[config.mk]
export PLATFORM = ihp-sg13g2
export DESIGN_NAME = decimal_keypad_scanner
export DESIGN_NICKNAME = d
export VERILOG_FILES = /design/src/rtl/decimal_keypad_scanner.sv
export SDC_FILE = /design/constraint.sdc
export NUM_CORES = 1
export LEC_CHECK = 0
export ABC_AREA = 1
export BUFFER_PORTS_ARGS = -buffer_cell sg13g2_buf_2
export CAP_MARGIN = 20
export CORE_MARGIN = 35
export CORE_UTILIZATION = 34
export CTS_CLUSTER_DIAMETER = 40
export DETAILED_ROUTE_END_ITERATION = 8
export MAX_ROUTING_LAYER = Metal4
export PLACE_DENSITY = 0.6
export SLEW_MARGIN = 20
export SYNTH_ARGS = -nofsm -noshare
export SYNTH_HDL_FRONTEND = slang
export SYNTH_SLANG_ARGS = --single-unit
[constraint.sdc]
create_clock -name clk -period 1.62 [get_ports clk]
set_clock_uncertainty 0.2 [all_clocks]
set_input_delay 0.162 -clock clk [delete_from_list [all_inputs] [get_ports clk]]
set_output_delay 0.162 -clock clk [all_outputs]
set_load 0.01 [all_outputs]
[src/rtl/decimal_keypad_scanner.sv]
// Synchronises and debounces ten digit key lines into a held one-hot digit plus press strobes.
// Optional build macro KEY_REPEAT_EN adds held-key auto-repeat every REPEAT_CYCLES cycles.
module decimal_keypad_scanner #(
  parameter int DEBOUNCE_CYCLES = 4,
  parameter int REPEAT_CYCLES   = 16
) (
  input  logic       clk,
  input  logic       rst,
  input  logic [9:0] keys,
  output logic [9:0] digit,
  output logic       valid,
  output logic       err,
  output logic       key_down
);

  localparam int CW = $clog2(DEBOUNCE_CYCLES) + 1;
  localparam logic [CW-1:0] CNT_LAST = CW'(DEBOUNCE_CYCLES - 1);

  typedef enum logic [1:0] {IDLE, DEBOUNCE, HELD, RELEASE} state_t;

  if (DEBOUNCE_CYCLES < 1 || REPEAT_CYCLES < 2) begin : g_bad_params
    $error("decimal_keypad_scanner: DEBOUNCE_CYCLES must be >= 1 and REPEAT_CYCLES >= 2");
  end

  state_t        state_q, state_d;
  logic [CW-1:0] cnt_q, cnt_d;
  logic [9:0]    cand_q, cand_d;
  logic [9:0]    digit_d;
  logic          valid_d, err_d;
  logic [9:0]    ks_meta, ks;

  // NOTE: sequential state uses non-blocking assignments so every flop samples pre-edge values.
  always_ff @(posedge clk or posedge rst) begin
    if (rst) begin
      ks_meta <= '0;
      ks      <= '0;
      state_q <= IDLE;
      cnt_q   <= '0;
      cand_q  <= '0;
      digit   <= 10'b00_0000_0001;
      valid   <= 1'b0;
      err     <= 1'b0;
    end else begin
      ks_meta <= keys;
      ks      <= ks_meta;
      state_q <= state_d;
      cnt_q   <= cnt_d;
      cand_q  <= cand_d;
      digit   <= digit_d;
      valid   <= valid_d;
      err     <= err_d;
    end
  end

`ifdef KEY_REPEAT_EN
  localparam int RW = $clog2(REPEAT_CYCLES);
  localparam logic [RW-1:0] REP_LAST = RW'(REPEAT_CYCLES - 1);

  logic [RW-1:0] rcnt_q, rcnt_d;
  logic          rep_ok_q, rep_ok_d;

  always_ff @(posedge clk or posedge rst) begin
    if (rst) begin
      rcnt_q   <= '0;
      rep_ok_q <= 1'b0;
    end else begin
      rcnt_q   <= rcnt_d;
      rep_ok_q <= rep_ok_d;
    end
  end
`endif

  // NOTE: every combinational output gets a default first, so no path can infer a latch.
  always_comb begin
    state_d = state_q;
    cnt_d   = cnt_q;
    cand_d  = cand_q;
    digit_d = digit;
    valid_d = 1'b0;
    err_d   = 1'b0;
`ifdef KEY_REPEAT_EN
    rcnt_d   = rcnt_q;
    rep_ok_d = rep_ok_q;
`endif
    unique case (state_q)
      IDLE: begin
        if (ks != '0) begin
          cand_d  = ks;
          cnt_d   = '0;
          state_d = DEBOUNCE;
        end
      end
      DEBOUNCE: begin
        if (ks == '0) begin
          state_d = IDLE;
        end else if (ks != cand_q) begin
          cand_d = ks;
          cnt_d  = '0;
        end else if (cnt_q != CNT_LAST) begin
          cnt_d = cnt_q + 1'b1;
        end else begin
          state_d = HELD;
          // Multi-key patterns are flagged but never reach the one-hot digit output.
          if ($onehot(cand_q)) begin
            digit_d = cand_q;
            valid_d = 1'b1;
          end else begin
            err_d = 1'b1;
          end
`ifdef KEY_REPEAT_EN
          rcnt_d   = '0;
          rep_ok_d = $onehot(cand_q);
`endif
        end
      end
      HELD: begin
        if (ks == '0) begin
          cnt_d   = '0;
          state_d = RELEASE;
`ifdef KEY_REPEAT_EN
          rcnt_d = '0;
        end else if (rep_ok_q) begin
          if (rcnt_q == REP_LAST) begin
            valid_d = 1'b1;
            rcnt_d  = '0;
          end else begin
            rcnt_d = rcnt_q + 1'b1;
          end
`endif
        end
      end
      RELEASE: begin
        if (ks != '0) begin
          state_d = HELD;
`ifdef KEY_REPEAT_EN
          rcnt_d = '0;
`endif
        end else if (cnt_q == CNT_LAST) begin
          state_d = IDLE;
        end else begin
          cnt_d = cnt_q + 1'b1;
        end
      end
      default: state_d = IDLE;
    endcase
  end

  assign key_down = (state_q == HELD) || (state_q == RELEASE);

endmodule

# Yosys cells after proc, flatten, opt, wreduce, memory -nomap -nowiden
# Cells that the tools add are included.
# totals
elab_cells,77
input_bits,12
reg_bits,47
output_inout_bits,13
# op_classes
eq_ne,17
n_mux,30
n_addsub,10
bitwise,3
n_reduce_logical,9
# op_table
operator,count
2-to-1 mux 10 bit,3
2-to-1 mux 3 bit,7
one-hot mux 10 bit (2 select lines),1
2-to-1 mux 2 bit,7
!= test 2 bit (second input constant),6
!= test 3 bit (second input constant),4
one-hot mux 3 bit (4 select lines),1
adder 1 x 1 -> 2 bit,5
logical NOT 10 bit,1
2-to-1 mux 1 bit,10
!= test 10 bit,1
AND reduction 5 bit,2
nonzero test 10 bit,1
one-hot mux 2 bit (4 select lines),1
adder 2 x 2 -> 3 bit,2
AND reduction 6 bit,1
adder 3 x 3 -> 4 bit,1
adder 4 x 2 -> 4 bit,1
equality test 2 bit (second input constant),2
equality test 4 x 1 -> 1 bit (second input constant),1
AND reduction 4 bit,1
adder 3 x 1 -> 3 bit (second input constant),1
equality test 3 x 2 -> 1 bit (second input constant),1
!= test 3 x 2 -> 1 bit (second input constant),1
5 further kinds,7

# Depth between registers and ports, before layout
# Gate-level depths: netlist of run 1.
# logic_depth
ltp_word,10
depth_mapped,16
ltp_nobuf,15

# Worst setup path before layout of run 1
# Ideal clock, no wire load.
# synth_path
path_type,reg-to-reg
startpoint,reg cand_q[1]
endpoint,reg digit[1]
period_less_slack_ns,1.459
arrival_time_ns,1.140
path_buffers,1
path_slack_ns,0.161
stages_incl_launch_ff,15
setup_ns,0.119
required_ns,1.301
path_cell_list,dfrbpq_1 > inv_2 > nand2_2 > nand2_1 > nand2_2 > nand2_1 > nand2_2 > nor2b_1 > and2_1 > nand2_1 > a21oi_1 > nand4_1 > buf_4 > nand2_2 > nand2_1
# synth_between
elab_chain_cells,6
word_cells_on_any_way,8
classes_between,add/sub (4); eq/ne (2); bitwise (1); reduce/logical (1)
# synth_rtl
item,line_no,text
"start, declared",27,"logic [9:0] cand_q, cand_d;"
"start signal, assigned",48,cand_q <= cand_d;
adder 1 x 1 -> 2 bit (not written as such),104,if ($onehot(cand_q)) begin
adder 2 x 2 -> 3 bit (not written as such),104,
adder 3 x 3 -> 4 bit (not written as such),104,
adder 4 x 2 -> 4 bit (not written as such),104,
equality test 4 x 1 -> 1 bit,104,
AND reduction 5 bit (no line),n/a,
"end signal, assigned",49,digit <= digit_d;
"end, declared",10,"output logic [9:0] digit,"
# Parallel ways exist; a longest one is shown, timed or not.
# A chain may end at the register's enable or synchronous reset.

# Worst setup path after layout of run 1
# Same ends and word-level chain as after synthesis.

==> results.sh, run 1 <==
export IMPL_drv_fanout=0
export IMPL_clkLatencyLatePin_ns=0.23
export IMPL_worst_hold_slack_ns=0.0766
export IMPL_drcViolationCount=0
export IMPL_gp_congestion=0.604
export IMPL_port_buffers=24
export IMPL_core_area_um2=10200
export IMPL_register_area_um2=2310
export IMPL_required_ns=1.53
export IMPL_yosysWarnings=1
export IMPL_die_x_um=174
export IMPL_vias_per_cell=5.26
export IMPL_worstRegToRegCells=14
export IMPL_tightest_slew_ns=0.202
export IMPL_power_density_nw_per_um2=707
export IMPL_grt_usage_pct=3.77
export IMPL_drt_wirelength_per_cell_um=21.3
export IMPL_dr_pass1_iters=4
export IMPL_initial_core_util_pct=36.0
export IMPL_start_kind="register"
export IMPL_grt_busiest_layer="Metal2"
export IMPL_wl_metal3_um=2840
export IMPL_synth_top_area_share_pct=62.8
export IMPL_metal2Wirelength_um=3210
export IMPL_gr_total_overflow=0
export IMPL_drt_total_wl_um=6120
export IMPL_area_growth_pct=28.4
export IMPL_die_h_um=174
export IMPL_max_freq_ghz=0.625
export IMPL_setup_viol=0
export IMPL_synth_area_leaders="dfrbpq_1, nand2_1, nand3_1"
export IMPL_finalCritPeriodShare_pct=98.8
export IMPL_h_tree_depth=3
export IMPL_avgSynthCellArea_um2=18.5
export IMPL_cp_end_kind="register"
export IMPL_maxCapViolations=0
export IMPL_clock_path_buffers=2
export IMPL_finalNetCount=300
export IMPL_min_path_type="register to register"
export IMPL_relSlewSlack_pct=91.9
export IMPL_critPathArrivalTime_ns=1.51
export IMPL_total_power_mw=3.33
export IMPL_p_leak_nw=371
export IMPL_postSynthCellCount=198
export IMPL_grt_metal2_usage_pct=6.17
export IMPL_rsz0062_at_grt="yes"
export IMPL_vias=1509
export IMPL_drv_slew=0
export IMPL_grt_util_metal4_pct=0
export IMPL_diodes=0
export IMPL_crit_type="register to register"
export IMPL_hpwl_um=4540
export IMPL_grt_max_degree=9
export IMPL_clockRootBuffer="buf_4"
export IMPL_metal3_usage_pct=4.86
export IMPL_antenna_found_initial=0
export IMPL_synth_top_cell_by_area="dfrbpq_1"
export IMPL_syn_area_um2=3670
export IMPL_die_area_um2=30200
export IMPL_synth_seq_cells=47
export IMPL_syn_nets=210
export IMPL_layout_commonest_cell="dfrbpq_1"
export IMPL_clock_sinks=47
export IMPL_hold_viol=0
export IMPL_clkTransAtPathRegs_ns=0.05
export IMPL_vdd_ir_drop_max_mv=8.63
export IMPL_holdPathStages=1
export IMPL_metal4_wirelength_um=70
export IMPL_grt_pass1_vias=1530
export IMPL_cts_inserted_buffers=9
export IMPL_multi_input_area_um2=1240
export IMPL_fin_util_pct=46.2
export IMPL_nWellTaps=0
export IMPL_post_route_min_period_ns=1.60
export IMPL_final_antenna_net_count=0
export IMPL_drt_first_iter_violations=48
export IMPL_drive_above_1_share_pct=27.2
export IMPL_yosysUniqueCellTypes=25
export IMPL_grt_pass1_wl_um=9370
export IMPL_cts_tree="built"
export IMPL_pin_count=25
export IMPL_worstPathMaxFanout=5
export IMPL_synth_seq_area_share_pct=62.8
export IMPL_fp_row_count=26
export IMPL_fillers=604
export IMPL_status="finished, final reports clean"
export IMPL_final_cell_mix="dfrbpq_1, nand2_1, buf_2, nand3_1, buf_1"
-- synth_stat cells --
library cell  count
a21oi_1           3
a22oi_1           1
and2_1            3
buf_1             1
buf_2             1
buf_4             1
buf_8             1
dfrbpq_1         47
inv_1            18
inv_2             2
mux2_1            1
nand2_1          40
nand2_2          14
nand3_1          25
nand4_1           4
nor2_1            4
nor2b_1           4
nor2b_2           1
nor3_1            2
nor4_1            1
nor4_2            1
o21ai_1          10
or2_1             1
xnor2_1           6
xor2_1            6
-- power breakdown --
part / internal, mW / switching, mW / total, mW
Clock: 0.206 / 0.236 / 0.443
Sequential: 1.82 / 0.113 / 1.93
Combinational: 0.425 / 0.534 / 0.959
Total: 2.45 / 0.884 / 3.33
-- worst max-delay path: stages (launching register included) --
cell and delay (ns):
dfrbpq_2 0.22, inv_2 0.04, nand2_2 0.04, nand2_1 0.06, nand2_2 0.04, nand3_1 0.15
nand3_1 0.09, nand3_1 0.10, nand2_1 0.08, nand2_2 0.05, nand2_2 0.04, nor2b_2 0.14
buf_2 0.11, nand3_1 0.08, nand2_1 0.05
-- state kept, by name, summed over array words and instances (netlist names) --
register and flops:
cand_q 10, cnt_q 3, digit 10, err 1, ks 10, ks_meta 10, state_q 2, valid 1
-- stage by stage --
step	cell area (um^2)	instances	TNS [ns]	setup WS [ns]
finish	4710	287	0	0.0197
global route	4710	287	-1.06	-0.134
CTS	4630	282	0	0.00130
detailed placement	4130	250	-0.388	-0.0507
global placement	4130	250	-0.00636	-0.00326
floorplan	3670	198	0	0.161
-- routing by layer --
layer	vias up	share of wire, %
Metal5	-	0
Metal4	0	1.1
Metal3	16	46
Metal2	637	52
Metal1	856	-
-- worst paths after layout --
path	start	to	slack (ns)
max	cand_q[1]	digit[1]	0.02
min	cnt_q[2]	cnt_q[2]	0.08
max reg2reg	cand_q[1]	digit[1]	0.02
min reg2reg	cnt_q[2]	cnt_q[2]	0.08
max in group asynchronous	rst	valid	0.43
min in group asynchronous	rst	ks_meta[8]	0.36
-- repair_timing --
item,in CTS,in global routing
endpoints found under the hold margin,22,0
endpoints found under the setup margin,10,19
pin swaps,1,11
hold buffers,21,0
resized for setup,7,9
setup buffers,1,5
-- cell type report --
class                   count  area share [%]
clock inverters             1           0.116
clock buffers               9            2.77
flip-flops and latches     47            49.1
repair buffers             83            19.3
multi-input cells         127            26.4
inverters                  20            2.39
-- logic make-up after synthesis --
group,share of synthesized area [%]
buf+inv,4.55
flops,62.8
compound gates,3.51
xor+xnor,4.75
mux,0.495
simple gates,23.9
(Power assumes the default switching activity.)
==> run 2: changes to the inputs <==
- BUFFER_PORTS_ARGS: -buffer_cell sg13g2_buf_2 -> default
- DONT_BUFFER_PORTS: default -> 1
- PLACE_DENSITY: 0.6 -> 0.57
==> run 2 against run 1 <==
Against the previous run: power rose by 2.4%; the flow now finishes with violations (hold timing, setup timing); routed wire length is 4.3% lower; highest routed layer unchanged; largest cell class unchanged; critical path type unchanged; non-clock buffer count decreased by 24; first-iteration DRC count shrank 10%.
==> results.sh, run 2 (same netlist as run 1, synthesis figures left out) <==
export IMPL_max_freq_ghz=0.612
export IMPL_failed_checks="hold timing, setup timing"
export IMPL_relSlewSlack_pct=91.3
export IMPL_cpLargestDelayFamily="simple AND/OR/NAND/NOR gates"
export IMPL_p_int_mw=2.53
export IMPL_comb_power_share_pct=30.6
export IMPL_drcViolationCount=0
export IMPL_setup_slack_ns=-0.0128
export IMPL_critPathArrivalTime_ns=1.55
export IMPL_drt_wirelength_per_cell_um=22.3
export IMPL_worstPathMaxFanout=6
export IMPL_vdd_ir_drop_max_mv=5.30
export IMPL_area_growth_pct=23.0
export IMPL_hold_viol=2
export IMPL_cts_inserted_buffers=9
export IMPL_crit_buf_inv=4
export IMPL_clockRootBuffer="buf_4"
export IMPL_tightest_slew_ns=0.219
export IMPL_status="finished, violations left"
export IMPL_grt_pass1_vias=1548
export IMPL_vias=1424
export IMPL_finalCritPeriodShare_pct=101
export IMPL_drt_first_iter_violations=43
export IMPL_hpwl_um=4350
export IMPL_grt_max_degree=9
export IMPL_fp_row_count=26
export IMPL_final_antenna_net_count=0
export IMPL_finalNetCount=276
export IMPL_cp_slowest_cell="dfrbpq_2"
export IMPL_grt_pass1_wl_um=9230
export IMPL_min_path_type="input pin to asynchronous set/reset pin"
export IMPL_worstPathCellList="buf_8 > inv_1 > nand3_1 > nand3_1 > nand2_1 > nand2_1 > nand3_1 > buf_1 > a21oi_2 > nand4_1 > buf_4 > nand2_2 > nand2_1"
export IMPL_gp_congestion=0.606
export IMPL_die_h_um=174
export IMPL_start_kind="register"
export IMPL_crit_type="register to register"
export IMPL_vias_per_cell=5.41
export IMPL_core_area_um2=10200
export IMPL_worst_hold_slack_ns=-0.00234
export IMPL_final_cell_mix="dfrbpq_1, nand2_1, buf_1, nand3_1, nand2_2"
export IMPL_h_tree_depth=3
export IMPL_p_leak_nw=379
export IMPL_diodes=0
export IMPL_setup_viol=10
export IMPL_dr_pass1_iters=4
export IMPL_layout_cells_non_filler=263
export IMPL_grt_usage_pct=3.73
export IMPL_die_area_um2=30200
export IMPL_nWellTaps=0
export IMPL_cts_tree="built"
export IMPL_pin_count=25
export IMPL_post_route_min_period_ns=1.63
export IMPL_clock_sinks=47
export IMPL_antenna_found_initial=0
export IMPL_initial_core_util_pct=36.0
export IMPL_slowest_delay_ns=0.20
export IMPL_drv_slew=0
export IMPL_clkTransAtPathRegs_ns=0.05
export IMPL_rsz0062_at_grt="yes"
export IMPL_fillers=610
export IMPL_clkLatencyLatePin_ns=0.23
export IMPL_drt_total_wl_um=5860
export IMPL_maxCapViolations=0
export IMPL_clock_path_buffers=2
export IMPL_layout_commonest_cell="dfrbpq_1"
export IMPL_netSwitchingFraction_pct=25.9
export IMPL_clock_power_share_pct=12.8
export IMPL_gr_total_overflow=0
export IMPL_cp_end_kind="register"
export IMPL_switchingPower_mw=0.883
export IMPL_drv_fanout=0
export IMPL_drive_above_1_share_pct=22.8
export IMPL_seq_power_share_pct=56.6
export IMPL_fin_util_pct=44.3
export IMPL_power_density_nw_per_um2=756
export IMPL_required_ns=1.53
export IMPL_die_x_um=174
export IMPL_port_buffers=0
export IMPL_dp_cells=228
## run 2: cell count changes in the layout (fill, tap and decap cells not counted), sizes merged
cell,previous run,this run
buf,71,50
dlygate4sd3,21,18
## run 2: final cells by class
class / instances / area (um^2) / share of cell area, %
Timing Repair Buffer: 59 / 708 / 15.7
Multi-Input combinational cell: 127 / 1240 / 27.6
Clock inverter: 1 / 5.44 / 0.121
Sequential cell: 47 / 2310 / 51.2
Clock buffer: 9 / 131 / 2.89
Inverter: 20 / 114 / 2.53
## run 2: what timing repair did
action,in CTS,in global routing
setup buffers,2,5
setup endpoints to repair,10,17
hold buffers,18,0
gates cloned,0,0
gates resized for setup,5,15
hold endpoints to repair,18,0
pin swaps,4,7
## run 2: per-layer routing
layer   track usage, %  routed length, um  vias up
Metal5               -                  0        -
Metal4               0                 16        0
Metal2            5.20               2770      613
Metal3            5.52               3070        5
Metal1               -                  -      806
## run 2: final timing paths
kind                                 start    endpoint  slack [ns]  cells past startpoint
worst max-delay path             cand_q[3]    digit[3]       -0.01                     13
worst min-delay path                   rst   cand_q[1]      -0.002                      1
worst max register to register   cand_q[3]    digit[3]       -0.01                     13
worst min register to register  ks_meta[5]       ks[5]      -0.002                      0
max in group asynchronous              rst  ks_meta[2]        0.80                      3
min in group clk                ks_meta[5]       ks[5]           0                      0
## run 2: stage by stage
stage / hold WS [ns] / cell area, um^2 / TNS (ns) / total power, mW / setup WS, ns
floorplan: -0.0164 / 3670 / 0 / 2.56 / 0.161
global placement: -0.0156 / 3950 / -0.0236 / 2.81 / -0.00659
detailed placement: -0.0158 / 3950 / -0.305 / 2.83 / -0.0461
CTS: 0.000275 / 4410 / 0 / 3.34 / 0.000449
global route: 0.00346 / 4510 / -1.43 / 3.60 / -0.126
finish: -0.00234 / 4510 / -0.0869 / 3.41 / -0.0128
## run 2: power groups by stage
stage                     combinational [mW]  clock (mW)  sequential (mW)
after floorplan                        0.622           0             1.94
after global placement                 0.873           0             1.94
after detailed placement               0.891           0             1.94
after CTS                              0.951       0.460             1.93
after global routing                    1.15       0.498             1.95
final                                   1.05       0.436             1.93
==> run 3: changes to the inputs <==
- clock period: 1.62 -> 1.9 ns (I/O delays scaled with it)
==> run 3 against run 2 <==
Against the previous run: the flow now finishes without violations; sequential share of layout area is 3.5 points higher; critical path depth is 1 higher; cell count is 8.0% lower; die area stayed put.
==> results.sh, run 3 (same netlist as run 1, synthesis figures left out) <==
export IMPL_die_x_um=174
export IMPL_critPathLaunch="cand_q[1]"
export IMPL_gr_total_overflow=0
export IMPL_max_freq_ghz=0.591
export IMPL_pre_cts_slack_ns=0.172
export IMPL_gp_congestion=0.605
export IMPL_clockRootBuffer="buf_4"
export IMPL_finalCritPeriodShare_pct=89.0
export IMPL_drt_total_wl_um=5330
export IMPL_post_route_min_period_ns=1.69
export IMPL_clkLatencyLatePin_ns=0.23
export IMPL_dr_pass1_iters=4
export IMPL_relSlewSlack_pct=90.8
export IMPL_hold_viol=0
export IMPL_drcViolationCount=0
export IMPL_critPathArrivalTime_ns=1.61
export IMPL_layout_commonest_cell="dfrbpq_1"
export IMPL_cts_tree="built"
export IMPL_r2r_slack_ns=0.21
export IMPL_worstRegToRegCells=14
export IMPL_tightest_slew_ns=0.231
export IMPL_antenna_found_initial=0
export IMPL_initial_core_util_pct=36.0
export IMPL_grt_usage_pct=3.45
export IMPL_drv_slew=0
export IMPL_status="finished, final reports clean"
export IMPL_power_density_nw_per_um2=635
export IMPL_total_power_mw=2.67
export IMPL_grt_max_degree=9
export IMPL_clock_sinks=47
export IMPL_fp_row_count=26
export IMPL_drv_fanout=0
export IMPL_vias_per_cell=5.40
export IMPL_reg2reg_from="cand_q[1]"
export IMPL_required_ns=1.81
export IMPL_vdd_ir_drop_max_mv=5.49
export IMPL_vias=1308
export IMPL_rsz0062_at_grt="no"
export IMPL_setup_viol=0
export IMPL_drt_first_iter_violations=42
export IMPL_clock_path_buffers=2
export IMPL_die_area_um2=30200
export IMPL_setup_tns_ns=0
export IMPL_start_kind="register"
export IMPL_p_leak_nw=393
export IMPL_maxCapViolations=0
export IMPL_die_h_um=174
export IMPL_nWellTaps=0
export IMPL_metal4_wirelength_um=25
export IMPL_area_growth_pct=14.8
export IMPL_crit_type="register to register"
export IMPL_drive_above_1_share_pct=12.0
export IMPL_worstPathMaxFanout=8
export IMPL_diodes=0
export IMPL_endpoint="digit[4]"
export IMPL_grt_pass1_vias=1443
export IMPL_core_area_um2=10200
export IMPL_final_cell_mix="dfrbpq_1, nand2_1, nand3_1, dlygate4sd3_1, inv_1"
export IMPL_setup_slack_ns=0.208
export IMPL_cts_inserted_buffers=9
export IMPL_port_buffers=0
export IMPL_finalNetCount=255
export IMPL_drt_wirelength_per_cell_um=22.0
export IMPL_grt_pass1_wl_um=8440
export IMPL_metal2Wirelength_um=2600
export IMPL_wl_metal3_um=2710
export IMPL_r2r_end="digit[4]"
export IMPL_min_path_type="input pin to asynchronous set/reset pin"
export IMPL_cp_end_kind="register"
export IMPL_hpwl_um=4120
export IMPL_h_tree_depth=3
export IMPL_final_antenna_net_count=0
export IMPL_clkTransAtPathRegs_ns=0.04
export IMPL_pin_count=25
run 3: cell types whose count changed in the layout (fill, tap and decap cells not counted), sizes merged:
cell	delta
dlygate4sd3	+2
buf	-23
run 3: worst min-delay path by stage:
stage	start	to	slack, ns	depth (start not counted)
floorplan	ks_meta[0]	ks[0]	-0.02	0
global placement	ks_meta[6]	ks[6]	-0.02	0
detailed placement	ks_meta[5]	ks[5]	-0.02	0
CTS	rst	ks[0]	0.02	1
global route	rst	ks_meta[3]	0.02	1
finish	rst	ks[0]	0.02	1
run 3: through the flow:
step | hold WS [ns] | util [%] | instances | area, um^2
3_5_place_dp | -0.0158 | 36.8 | 212 | 3750
5_1_grt | 0.0187 | 41.3 | 242 | 4210
4_1_cts | 0.0161 | 41.3 | 242 | 4210
3_3_place_gp | -0.0156 | 36.8 | 212 | 3750
2_1_floorplan | -0.0164 | - | 198 | 3670
6_report | 0.0151 | 41.3 | 242 | 4210
run 3: routing by layer:
layer | vias to the layer above | track usage (%) | share of wire (%)
Metal3 | 6 | 4.78 | 51
Metal1 | 767 | - | -
Metal4 | 0 | 0 | 0.47
Metal5 | - | - | 0
Metal2 | 535 | 5.23 | 49
run 3: worst max-delay path, cell delays in order (launching register included):
cell and delay, ns:
dfrbpq_1 0.26, inv_2 0.05, nand2_2 0.04, nand2_1 0.06
nand2_2 0.04, nand3_1 0.11, nand2_1 0.09, nand2_1 0.06
nand3_1 0.05, nand2_1 0.05, a21oi_1 0.10, nand4_1 0.14
buf_1 0.21, nand2_2 0.06, nand2_1 0.05
run 3: repair_timing:
item,in CTS,in global routing
endpoints found under the hold margin,20,0
hold buffers,20,0
setup buffers,0,0
resized for setup,0,1
endpoints found under the setup margin,0,8
run 3: area by class of cell:
| class | instances | area, um^2 |
|---|---|---|
| Sequential cell | 47 | 2300 |
| Clock inverter | 1 | 5.44 |
| Multi-Input combinational cell | 127 | 1200 |
| Inverter | 20 | 112 |
| Clock buffer | 9 | 131 |
| Timing Repair Buffer | 38 | 461 |
| Fill cell | 633 | 5980 |
run 3: power by group:
group / internal [mW] / total (mW) / switching [mW]
combinational: 0.286 / 0.645 / 0.359
sequential: 1.54 / 1.66 / 0.122
clock: 0.175 / 0.367 / 0.192
